==> src/rtl/branch_resolve_unit_pkg.sv <==
// Shared branch-resolution constants: default address width, sequential PC step,
// statistics counter width and the taken/not-taken encoding shared with the predictor.
package branch_resolve_unit_pkg;

  localparam int unsigned BRU_ADDR_W = 32;
  localparam int unsigned BRU_PC_INC = 4;
  localparam int unsigned BRU_STAT_W = 32;

  typedef enum logic {
    BR_NOT_TAKEN = 1'b0,
    BR_TAKEN     = 1'b1
  } br_dir_e;

endpackage

==> src/rtl/branch_resolve_unit_if.sv <==
// ID/EX branch bundle: stall and ID-stage branch info in, flush/redirect and
// predictor training out. master = pipeline side, slave = resolve unit.
interface branch_resolve_unit_if
  import branch_resolve_unit_pkg::*;
#(
  parameter int unsigned ADDR_W = BRU_ADDR_W
);

  logic              stall;
  logic              id_branch;
  logic              id_predict;
  logic [ADDR_W-1:0] id_pc;
  logic [ADDR_W-1:0] id_target;
  logic              ex_cond;
  logic              flush;
  logic [ADDR_W-1:0] redirect_pc;
  logic              taken;
  logic              taken_valid;

  modport master (
    output stall, id_branch, id_predict, id_pc, id_target, ex_cond,
    input  flush, redirect_pc, taken, taken_valid
  );

  modport slave (
    input  stall, id_branch, id_predict, id_pc, id_target, ex_cond,
    output flush, redirect_pc, taken, taken_valid
  );

endinterface

==> src/rtl/branch_resolve_unit_sat_counter.sv <==
// Saturating event counter: +1 per cycle with inc_i high, sticks at all-ones.
// Synchronous active-low reset clears it.
module bru_sat_counter
  import branch_resolve_unit_pkg::*;
#(
  parameter int unsigned WIDTH = BRU_STAT_W
) (
  input  logic             clk_i,
  input  logic             rst_i,
  input  logic             inc_i,
  output logic [WIDTH-1:0] count_o
);

  always_ff @(posedge clk_i) begin
    if (!rst_i) begin
      count_o <= '0;
    end else if (inc_i && (count_o != '1)) begin
      count_o <= count_o + WIDTH'(1);
    end
  end

endmodule

==> src/rtl/branch_resolve_unit.sv <==
// Branch resolve: holds the ID prediction into EX, flushes/redirects combinationally on mispredict,
// trains the predictor one cycle after EX. BRU_STATS_EN adds saturating branch/mispredict counters.
module branch_resolve_unit
  import branch_resolve_unit_pkg::*;
#(
  parameter int unsigned ADDR_W = BRU_ADDR_W,
  parameter int unsigned PC_INC = BRU_PC_INC
) (
  input  logic                  clk_i,
  input  logic                  rst_i,
`ifdef BRU_STATS_EN
  output logic [BRU_STAT_W-1:0] br_count_o,
  output logic [BRU_STAT_W-1:0] mispred_count_o,
`endif
  branch_resolve_unit_if.slave  bru
);

  logic              ex_valid;
  br_dir_e           ex_pred;
  logic [ADDR_W-1:0] ex_pc;
  logic [ADDR_W-1:0] ex_target;
  logic              mispredict;

  assign mispredict = ex_valid && (ex_pred != br_dir_e'(bru.ex_cond));

  // redirect_pc is forced to zero outside a flush so downstream can OR it freely
  always_comb begin
    bru.flush       = mispredict;
    bru.redirect_pc = '0;
    if (mispredict) begin
      bru.redirect_pc = (br_dir_e'(bru.ex_cond) == BR_TAKEN) ? ex_target
                                                              : ex_pc + ADDR_W'(PC_INC);
    end
  end

  // A flush squashes the wrong-path ID branch; a stall inserts a bubble
  always_ff @(posedge clk_i) begin
    if (!rst_i) begin
      ex_valid  <= 1'b0;
      ex_pred   <= BR_NOT_TAKEN;
      ex_pc     <= '0;
      ex_target <= '0;
    end else if (mispredict || bru.stall) begin
      ex_valid  <= 1'b0;
    end else begin
      ex_valid  <= bru.id_branch;
      ex_pred   <= br_dir_e'(bru.id_predict);
      ex_pc     <= bru.id_pc;
      ex_target <= bru.id_target;
    end
  end

  always_ff @(posedge clk_i) begin
    if (!rst_i) begin
      bru.taken_valid <= 1'b0;
      bru.taken       <= 1'b0;
    end else begin
      bru.taken_valid <= ex_valid;
      if (ex_valid) begin
        bru.taken <= bru.ex_cond;
      end
    end
  end

`ifdef BRU_STATS_EN
  bru_sat_counter #(.WIDTH(BRU_STAT_W)) u_br_count (
    .clk_i   (clk_i),
    .rst_i   (rst_i),
    .inc_i   (bru.taken_valid),
    .count_o (br_count_o)
  );

  bru_sat_counter #(.WIDTH(BRU_STAT_W)) u_mispred_count (
    .clk_i   (clk_i),
    .rst_i   (rst_i),
    .inc_i   (mispredict),
    .count_o (mispred_count_o)
  );
`endif

endmodule
==> src/flat_wrapper.sv <==
// flat-port wrapper written by rule: the top's interface ports become plain ports
module branch_resolve_unit_flat import branch_resolve_unit_pkg::*;
#(
  parameter int unsigned ADDR_W = BRU_ADDR_W,
  parameter int unsigned PC_INC = BRU_PC_INC
)
  (clk_i, rst_i, bru_stall, bru_id_branch, bru_id_predict, bru_id_pc, bru_id_target, bru_ex_cond, bru_flush, bru_redirect_pc, bru_taken, bru_taken_valid);
  branch_resolve_unit_if #(.ADDR_W(ADDR_W)) bru_i ();
  input  logic clk_i;
  input  logic rst_i;
  input wire logic [$bits(bru_i.stall)-1:0] bru_stall;
  input wire logic [$bits(bru_i.id_branch)-1:0] bru_id_branch;
  input wire logic [$bits(bru_i.id_predict)-1:0] bru_id_predict;
  input wire logic [$bits(bru_i.id_pc)-1:0] bru_id_pc;
  input wire logic [$bits(bru_i.id_target)-1:0] bru_id_target;
  input wire logic [$bits(bru_i.ex_cond)-1:0] bru_ex_cond;
  output wire logic [$bits(bru_i.flush)-1:0] bru_flush;
  output wire logic [$bits(bru_i.redirect_pc)-1:0] bru_redirect_pc;
  output wire logic [$bits(bru_i.taken)-1:0] bru_taken;
  output wire logic [$bits(bru_i.taken_valid)-1:0] bru_taken_valid;
  assign bru_i.stall = bru_stall;
  assign bru_i.id_branch = bru_id_branch;
  assign bru_i.id_predict = bru_id_predict;
  assign bru_i.id_pc = bru_id_pc;
  assign bru_i.id_target = bru_id_target;
  assign bru_i.ex_cond = bru_ex_cond;
  assign bru_flush = bru_i.flush;
  assign bru_redirect_pc = bru_i.redirect_pc;
  assign bru_taken = bru_i.taken;
  assign bru_taken_valid = bru_i.taken_valid;
  branch_resolve_unit #(.ADDR_W(ADDR_W), .PC_INC(PC_INC)) u_core (.clk_i(clk_i), .rst_i(rst_i), .bru(bru_i));
endmodule
==> config.mk <==
export PLATFORM = asap7
export DESIGN_NAME = branch_resolve_unit_flat
export DESIGN_NICKNAME = d
export VERILOG_FILES = /design/src/rtl/branch_resolve_unit_pkg.sv /design/src/rtl/branch_resolve_unit_if.sv /design/src/rtl/branch_resolve_unit_sat_counter.sv /design/src/rtl/branch_resolve_unit.sv /design/src/flat_wrapper.sv
export SDC_FILE = /design/constraint.sdc
export NUM_CORES = 1
export LEC_CHECK = 0
export ABC_CLOCK_PERIOD_IN_PS = 410
export BUFFER_PORTS_ARGS = -buffer_cell BUFx3_ASAP7_75t_R
export CAP_MARGIN = 10
export CELL_PAD_IN_SITES_DETAIL_PLACEMENT = 0
export CELL_PAD_IN_SITES_GLOBAL_PLACEMENT = 2
export CORE_MARGIN = 1
export CORE_UTILIZATION = 34
export CORNER = TC
export DETAILED_ROUTE_END_ITERATION = 12
export MAX_ROUTING_LAYER = M5
export PLACE_DENSITY_LB_ADDON = 0.1
export SLEW_MARGIN = 20
export SYNTH_ARGS = -nofsm -noshare
export SYNTH_HDL_FRONTEND = slang
export SYNTH_SLANG_ARGS = --single-unit
==> constraint.sdc <==
# times in ps, capacitances in fF
create_clock -name clk_i -period 410 [get_ports clk_i]
set_input_delay 20.5 -clock clk_i [delete_from_list [all_inputs] [get_ports clk_i]]
set_output_delay 20.5 -clock clk_i [all_outputs]
set_load 1 [all_outputs]
==> asap7_excerpts/config.mk <==
# Excerpt of asap7/config.mk
# A value set with ?= is a default, which the design's own settings replace.
export DONT_USE_CELLS          = *x1p*_ASAP7* *xp*_ASAP7*
export DONT_USE_CELLS          += SDF* ICG*
export MIN_ROUTING_LAYER       ?= M2
export MIN_CLK_ROUTING_LAYER   ?= M4
export MAX_ROUTING_LAYER       ?= M7
==> asap7_excerpts/tech.lef <==
# Excerpt of asap7/lef/asap7_tech_1x_201209.lef
LAYER M1
  TYPE ROUTING ;
  DIRECTION VERTICAL ;
  PITCH 0.036 ;
  WIDTH 0.018 ;
END M1
LAYER M2
  TYPE ROUTING ;
  DIRECTION HORIZONTAL ;
  WIDTH 0.018 ;
  PITCH 0.045 0.036 ;
END M2
LAYER M3
  TYPE ROUTING ;
  DIRECTION VERTICAL ;
  PITCH 0.036 ;
  WIDTH 0.018 ;
END M3
LAYER M4
  TYPE ROUTING ;
  DIRECTION HORIZONTAL ;
  PITCH 0.048 ;
  WIDTH 0.024 ;
END M4
LAYER M5
  TYPE ROUTING ;
  DIRECTION VERTICAL ;
  PITCH 0.048 ;
  WIDTH 0.024 ;
END M5
LAYER M6
  TYPE ROUTING ;
  DIRECTION HORIZONTAL ;
  PITCH 0.064 ;
  WIDTH 0.032 ;
END M6
LAYER M7
  TYPE ROUTING ;
  DIRECTION VERTICAL ;
  PITCH 0.064 ;
  WIDTH 0.032 ;
  TYPE ROUTING ;
  DIRECTION VERTICAL ;
END M7
# Excerpt of asap7/lef/asap7sc7p5t_28_R_1x_220121a.lef
SITE asap7sc7p5t
  CLASS CORE ;
  SIZE 0.054 BY 0.270 ;
END asap7sc7p5t
==> asap7_excerpts/setRC.tcl <==
# Excerpt of asap7/setRC.tcl
# Resistance in kohm and capacitance in fF, per um of wire. Final timing uses extracted values instead.
set_layer_rc -layer M2 -resistance 4.62311E-02 -capacitance 1.84542E-01
set_layer_rc -layer M3 -resistance 3.63251E-02 -capacitance 1.53955E-01
set_layer_rc -layer M4 -resistance 2.03083E-02 -capacitance 1.89434E-01
set_layer_rc -layer M5 -resistance 1.93005E-02 -capacitance 1.71593E-01
set_layer_rc -layer M6 -resistance 1.18619E-02 -capacitance 1.76146E-01
set_layer_rc -layer M7 -resistance 1.25311E-02 -capacitance 1.47030E-01
set_wire_rc -signal -resistance 3.23151E-02 -capacitance 1.73323E-01
set_wire_rc -clock -resistance 5.13971E-02 -capacitance 1.44549E-01
==> asap7_excerpts/cells.lib <==
/* Excerpt of the cell library that the flow read, with its values unchanged. It holds, for a
   selection of cell families, the type with the most total area after synthesis. It also covers
   part of the worst setup path after layout. Some of that path's arcs have their delay table, in
   full. Where several tables fit an arc's edges, the slowest sets its delay; tables that set no
   delay on this path are left out. All files have the units and conditions of the first. Everything
   else is left out. */
/* asap7/lib/NLDM/asap7sc7p5t_OA_RVT_TT_nldm_211120.lib.gz */
library (asap7sc7p5t_OA_RVT_TT_nldm_211120) {
  delay_model : table_lookup;
  capacitive_load_unit (1,ff);
  leakage_power_unit : "1pW";
  time_unit : "1ps";
  voltage_unit : "1V";
  nom_temperature : 25;
  nom_voltage : 0.7;
  operating_conditions (PVT_0P7V_25C) {
    process : 1;
    temperature : 25;
    voltage : 0.7;
  }
  cell (OA211x2_ASAP7_75t_R) {
    area : 0.11664;
    leakage_power () {
      value : 158.446;
    }
    pin (Y) {
      direction : output;
      function : "(A1 * B * C) + (A2 * B * C)";
    }
    pin (A1) {
      direction : input;
      capacitance : 0.488092;
    }
    pin (A2) {
      direction : input;
      capacitance : 0.516908;
    }
    pin (B) {
      direction : input;
      capacitance : 0.393812;
    }
    pin (C) {
      direction : input;
      capacitance : 0.404454;
    }
  }
}
/* asap7/lib/NLDM/asap7sc7p5t_SEQ_RVT_TT_nldm_220123.lib */
library (asap7sc7p5t_SEQ_RVT_TT_nldm_220123) {
  lu_table_template (delay_template_7x7) {
    variable_1 : input_net_transition;
    variable_2 : total_output_net_capacitance;
  }
  cell (DFFHQNx1_ASAP7_75t_R) {
    area : 0.2916;
    leakage_power () {
      value : 229.737;
    }
    pin (QN) {
      direction : output;
      function : "IQN";
    }
    pin (CLK) {
      direction : input;
      capacitance : 0.474736;
    }
    pin (D) {
      direction : input;
      capacitance : 0.558822;
    }
    ff (IQN,IQNN) {
      clocked_on : "CLK";
      next_state : "!D";
    }
  }
  cell (DFFHQNx2_ASAP7_75t_R) {
    area : 0.30618;
    pin (QN) {
      direction : output;
      function : "IQN";
      timing () {
        related_pin : "CLK";
        timing_sense : non_unate;
        timing_type : rising_edge;
        cell_fall (delay_template_7x7) {
          index_1 ("5, 10, 20, 40, 80, 160, 320");
          index_2 ("1.44, 2.88, 5.76, 11.52, 23.04, 46.08, 92.16");
          values ( \
            "56.9558, 62.9899, 72.3888, 86.116, 108.148, 147.468, 223.07", \
            "58.7106, 64.7409, 74.138, 87.8668, 109.908, 149.25, 224.819", \
            "62.0202, 68.0518, 77.445, 91.1746, 113.219, 152.559, 228.128", \
            "67.6857, 73.7106, 83.1076, 96.8401, 118.874, 158.205, 233.794", \
            "75.4957, 81.5261, 90.9239, 104.661, 126.75, 166.058, 241.624", \
            "85.8979, 91.923, 101.313, 115.049, 137.086, 176.45, 252.002", \
            "99.8237, 105.834, 115.222, 128.96, 151.034, 190.395, 266.077" \
          );
        }
      }
    }
    pin (CLK) {
      direction : input;
      capacitance : 0.474859;
    }
    pin (D) {
      direction : input;
      capacitance : 0.559029;
    }
    ff (IQN,IQNN) {
      clocked_on : "CLK";
      next_state : "!D";
    }
  }
}
/* asap7/lib/NLDM/asap7sc7p5t_SIMPLE_RVT_TT_nldm_211120.lib.gz */
library (asap7sc7p5t_SIMPLE_RVT_TT_nldm_211120) {
  lu_table_template (delay_template_7x7_x1) {
    variable_1 : input_net_transition;
    variable_2 : total_output_net_capacitance;
  }
  cell (NAND2x1_ASAP7_75t_R) {
    area : 0.08748;
    leakage_power () {
      value : 91.2355;
    }
    pin (Y) {
      direction : output;
      function : "(!A) + (!B)";
    }
    pin (A) {
      direction : input;
      capacitance : 0.990183;
    }
    pin (B) {
      direction : input;
      capacitance : 0.990331;
    }
  }
  cell (OR4x1_ASAP7_75t_R) {
    area : 0.10206;
    pin (Y) {
      direction : output;
      function : "(A) + (B) + (C) + (D)";
      timing () {
        related_pin : "D";
        timing_sense : positive_unate;
        timing_type : combinational;
        cell_fall (delay_template_7x7_x1) {
          index_1 ("5, 10, 20, 40, 80, 160, 320");
          index_2 ("0.72, 1.44, 2.88, 5.76, 11.52, 23.04, 46.08");
          values ( \
            "36.674, 40.7448, 47.3437, 58.3922, 78.1093, 115.792, 190.54", \
            "37.6846, 41.7428, 48.3407, 59.393, 79.099, 116.809, 191.546", \
            "39.549, 43.6281, 50.2253, 61.2706, 80.98, 118.685, 193.412", \
            "42.9612, 47.0284, 53.5922, 64.6341, 84.3385, 122.039, 196.768", \
            "47.8582, 52.0525, 58.8766, 70.0989, 89.9795, 127.712, 202.461", \
            "54.7942, 59.236, 66.3184, 77.8726, 98.0583, 136.125, 210.858", \
            "65.7483, 70.5089, 78.165, 90.1969, 110.737, 148.931, 224.166" \
          );
        }
      }
    }
    pin (A) {
      direction : input;
      capacitance : 0.596175;
    }
    pin (B) {
      direction : input;
      capacitance : 0.551855;
    }
    pin (C) {
      direction : input;
      capacitance : 0.547777;
    }
    pin (D) {
      direction : input;
      capacitance : 0.567232;
    }
  }
  cell (XNOR2x2_ASAP7_75t_R) {
    area : 0.16038;
    pin (Y) {
      direction : output;
      function : "(A * B) + (!A * !B)";
      timing () {
        related_pin : "B";
        timing_sense : positive_unate;
        timing_type : combinational;
        when : "A";
        cell_fall (delay_template_7x7_x1) {
          index_1 ("5, 10, 20, 40, 80, 160, 320");
          index_2 ("1.44, 2.88, 5.76, 11.52, 23.04, 46.08, 92.16");
          values ( \
            "26.1563, 29.7694, 35.6911, 45.9538, 65.1017, 102.7, 177.614", \
            "27.3931, 31.0147, 36.94, 47.2058, 66.3788, 103.943, 178.87", \
            "29.8218, 33.4497, 39.3716, 49.6352, 68.7913, 106.388, 181.294", \
            "34.4441, 38.0622, 43.961, 54.2293, 73.3185, 110.863, 185.761", \
            "41.6294, 45.4494, 51.6043, 62.0786, 81.3688, 118.93, 193.802", \
            "51.9193, 56.0497, 62.5573, 73.341, 92.7673, 130.675, 205.376", \
            "66.5433, 71.142, 78.1901, 89.4721, 109.164, 146.866, 221.877" \
          );
        }
      }
    }
    pin (A) {
      direction : input;
      capacitance : 0.972655;
    }
    pin (B) {
      direction : input;
      capacitance : 0.940348;
    }
  }
}
Cells and area after synthesis, for the excerpt's cell types
instances and area
  cell                           number  total area (um^2)
  DFFHQNx1                       68      19.829
  OA211x2                        71      8.281
  NAND2x1                        56      4.899
  OR4x1                          16      1.633
  XNOR2x2                        4       0.642
  types not in the excerpt (22)  202     17.715
  all cells                      417     52.998

Worst setup path after layout, arc by arc
With extracted wires. A load is pins plus wire; the timer also models wire resistance, so a delay can differ from the table's value at that load.

start of the path
  kind = register to output
  launch clock arrival = 62.8 ps

arcs
  cell      pins       edges         input wire delay (ps)  slew at the input (ps)  fanout  load (fF)  arc delay (ps)  arrival at the output (ps)
  DFFHQNx2  CLK -> QN  rise -> fall  0.0                    22.8                    7       5.38       76.5            139.3
  OR4x1     D -> Y     fall -> fall  1.2                    40.9                    2       1.87       49.0            189.5
  OR3x2     C -> Y     fall -> fall  0.1                    22.7                    9       8.22       52.8            242.4
  BUFx6f    A -> Y     fall -> fall  3.0                    41.6                    7       6.78       30.3            275.7
  OR3x1     B -> Y     fall -> fall  1.2                    14.5                    1       1.25       32.2            309.0
  XNOR2x2   B -> Y     fall -> fall  0.2                    16.3                    1       1.04       27.9            337.1
  OAI22x1   B1 -> Y    fall -> rise  0.1                    10.6                    1       1.23       15.6            352.8
  BUFx3     A -> Y     rise -> rise  0.3                    28.3                    1       1.30       22.3            375.4

at the end point
  data arrival time = 375.5 ps
  data required time = 389.5 ps
  slack = 14.0 ps

==> results.yml <==
clock_network:
  clockBufferDepth: 2
  ctsHtreeMaxLevel: 3
  cts_made_buffers: 9
  tritoncts: "done"
  clock_sinks: 68
  cts_root_buf: "BUFx4"
  clk_latency_ps: 62
  clk_pin_slew_ps: 23
setup_path:
  critical_path_required_ps: 390
  crit_arrival_ps: 376
  r2r_start: "u_core.ex_pred"
  cp-start-kind: "flop"
  cp-end-kind: "primary output"
  worstPathMaxFanout: 9
  r2r_slack_ps: 70
  path_class: "flop to primary output"
  r2r_end: "u_core.ex_pc[9]"
  r2r_cells: 5
floorplan:
  coreArea_um2: 151
  rows: 45
  io_pins: 105
  start_util: 0.351
  dieArea_um2: 210
  die_h_um: 14.5
  die_w_um: 14.5
final_layout:
  nNetsFinal: 705
  area_growth_pct: 40.2
  most-common-layout-cells: "BUFx3 (125), BUFx2 (121), OA211x2 (71)"
  diodes: 0
  regArea_um2: 19.9
  fillCellCount: 799
  multiInputGateArea_um2: 29.1
  finalNonFillerCells: 729
  final_common_cell: "BUFx3"
  drive_above_1_share: 0.588
  stdcell_area_um2: 74.3
timing:
  final_max_slew_viol_count: 0
  rsz0062_at_grt: "false"
  setup_ws_ps: 14.0
  layout_min_cycle_time_ps: 396
  setup-tns-final_ps: 0
  setup_viol: 0
  fmax_mhz: 2530
  worst_pin_slew_ps: 176
  timing.slew.headroom: 0.451
  finalClockSkew_ps: 3.33
  hold_violations: 0
  fin_crit_sh: 0.966
  hold_slack_ps: 5.41
power:
  p_leak_uw: 0.0683
  peakVddDrop_v: 0.00134
  powerDensity_nw_per_um2: 6420
hold_path:
  hp-class: "input port to flop"
  worstHoldPathCells: 3
  holdPathEnd: "u_core.ex_target[21]"
  worstHoldStart: "bru_id_target[21]"
detailed_routing:
  drtAntennaViolNets: 0
  wire_per_inst_um: 1.97
  wirelength_mm: 1.43
  vias: 4706
  drt_iter0_markers: 97
  via_per_inst: 6.46
  drtPass1Iterations: 3
  drc: 0
outcome:
  outcome: "finished clean"
placement:
  numPortBuffers: 104
  post-place-ws_ps: 62.4
  dp_cells: 582
  dpl_cell_area_um2: 62.7
  gp_congestion: 0.576
  hpwl_um: 952
synth:
  avgSynthCellArea_um2: 0.127
  syn-instance-count: 417
  seq_area_frac_synth: 0.374
  ys_ff_latch: 68
  syn_area_um2: 53.0
  yosys.cell_types.count: 27
  synth_nets: 487
  yosysWarnings: 1
global_routing:
  grt_max_degree: 69
  grt_use_total: 0.106
  grt-ovfl-total: 0
  first_global_vias: 4390
  grt_pass1_wl_mm: 2.18
job:
  maxCapViolations: 0
-- stage by stage --
step / total power [uW] / utilization
floorplan: 295 / -
global placement: 319 / 0.415
detailed placement: 318 / 0.415
CTS: 468 / 0.462
global route: 493 / 0.493
finish: 477 / 0.493
-- report_power, final --
group          switching, uW  total, uW  internal [uW]
sequential              13.5        225            212
combinational           42.8        109           66.3
clock                   69.2        142           73.3
-- cells by family after synthesis --
family                    share of synthesized area
xor gates and xnor gates                     0.0242
DFF                                           0.374
buffers and inverters                        0.0779
AOI/OAI and AO/OA                             0.276
and+or+nand+nor                               0.247
-- per-layer routing --
metal	GRT usage	vias up	share of wire	wire length (um)
M1	-	1931	-	-
M6	-	0	0	0
M4	0.0249	64	0.070	100
M2	0.197	2502	0.45	644
M7	-	-	0	0
M5	0.0312	0	0.042	60
M3	0.147	209	0.44	627
-- cell usage after synthesis (all sizes together) --
master,instances,share of area
OA211,71,0.16
DFFHQN,68,0.37
NAND2,56,0.092
BUF,38,0.054
AO21,30,0.050
INV,29,0.024
OR3,19,0.031
AND2,17,0.028
OR4,16,0.031
AND3,9,0.015
AO32,9,0.020
NOR2,8,0.013
OAI21,8,0.018
OA21,6,0.012
OR2,6,0.0099
NOR3,4,0.012
XNOR2,4,0.012
XOR2,4,0.012
AND4,3,0.0058
AOI21,3,0.0066
OAI22,3,0.0083
OR5,3,0.0066
AND5,1,0.0022
AO221,1,0.0028
OA31,1,0.0041
-- worst max-delay path by stage --
stage	startpoint	end
detailed placement	u_core.ex_pc[2]	bru_redirect_pc[31]
finish	u_core.ex_pc[10]	bru_redirect_pc[31]
floorplan	u_core.ex_pc[2]	bru_redirect_pc[18]
global placement	u_core.ex_pc[5]	bru_redirect_pc[31]
CTS	u_core.ex_pc[7]	bru_redirect_pc[31]
global route	u_core.ex_pc[10]	bru_redirect_pc[31]
-- flip-flops by register name, summed over array words and instances (netlist names) --
signal	cells
u_core.bru.taken	1
u_core.bru.taken_valid	1
u_core.ex_pc	32
u_core.ex_pred	1
u_core.ex_target	32
u_core.ex_valid	1
-- area by class of cell --
| type | instances | share of cell area |
|---|---|---|
| inverters | 29 | 0.0173 |
| clock buffers | 15 | 0.0230 |
| well taps | 90 | 0.0353 |
| multi-input cells | 282 | 0.391 |
| repair buffers | 245 | 0.266 |
| flip-flops and latches | 68 | 0.267 |
-- worst max-delay path: stages (launching register included) --
cell	delay (ps)
DFFHQNx2	76
OR4x1	49
OR3x2	53
BUFx6f	30
OR3x1	32
XNOR2x2	28
OAI22x1	16
BUFx3	22
-- repair_timing --
action	4_1_cts	5_1_grt
setup endpoints to repair	17	7
setup buffers	5	8
resized for setup	3	6
hold buffers	67	52
pin swaps	0	3
hold endpoints to repair	66	52
Power figures use the tool's default switching activity.
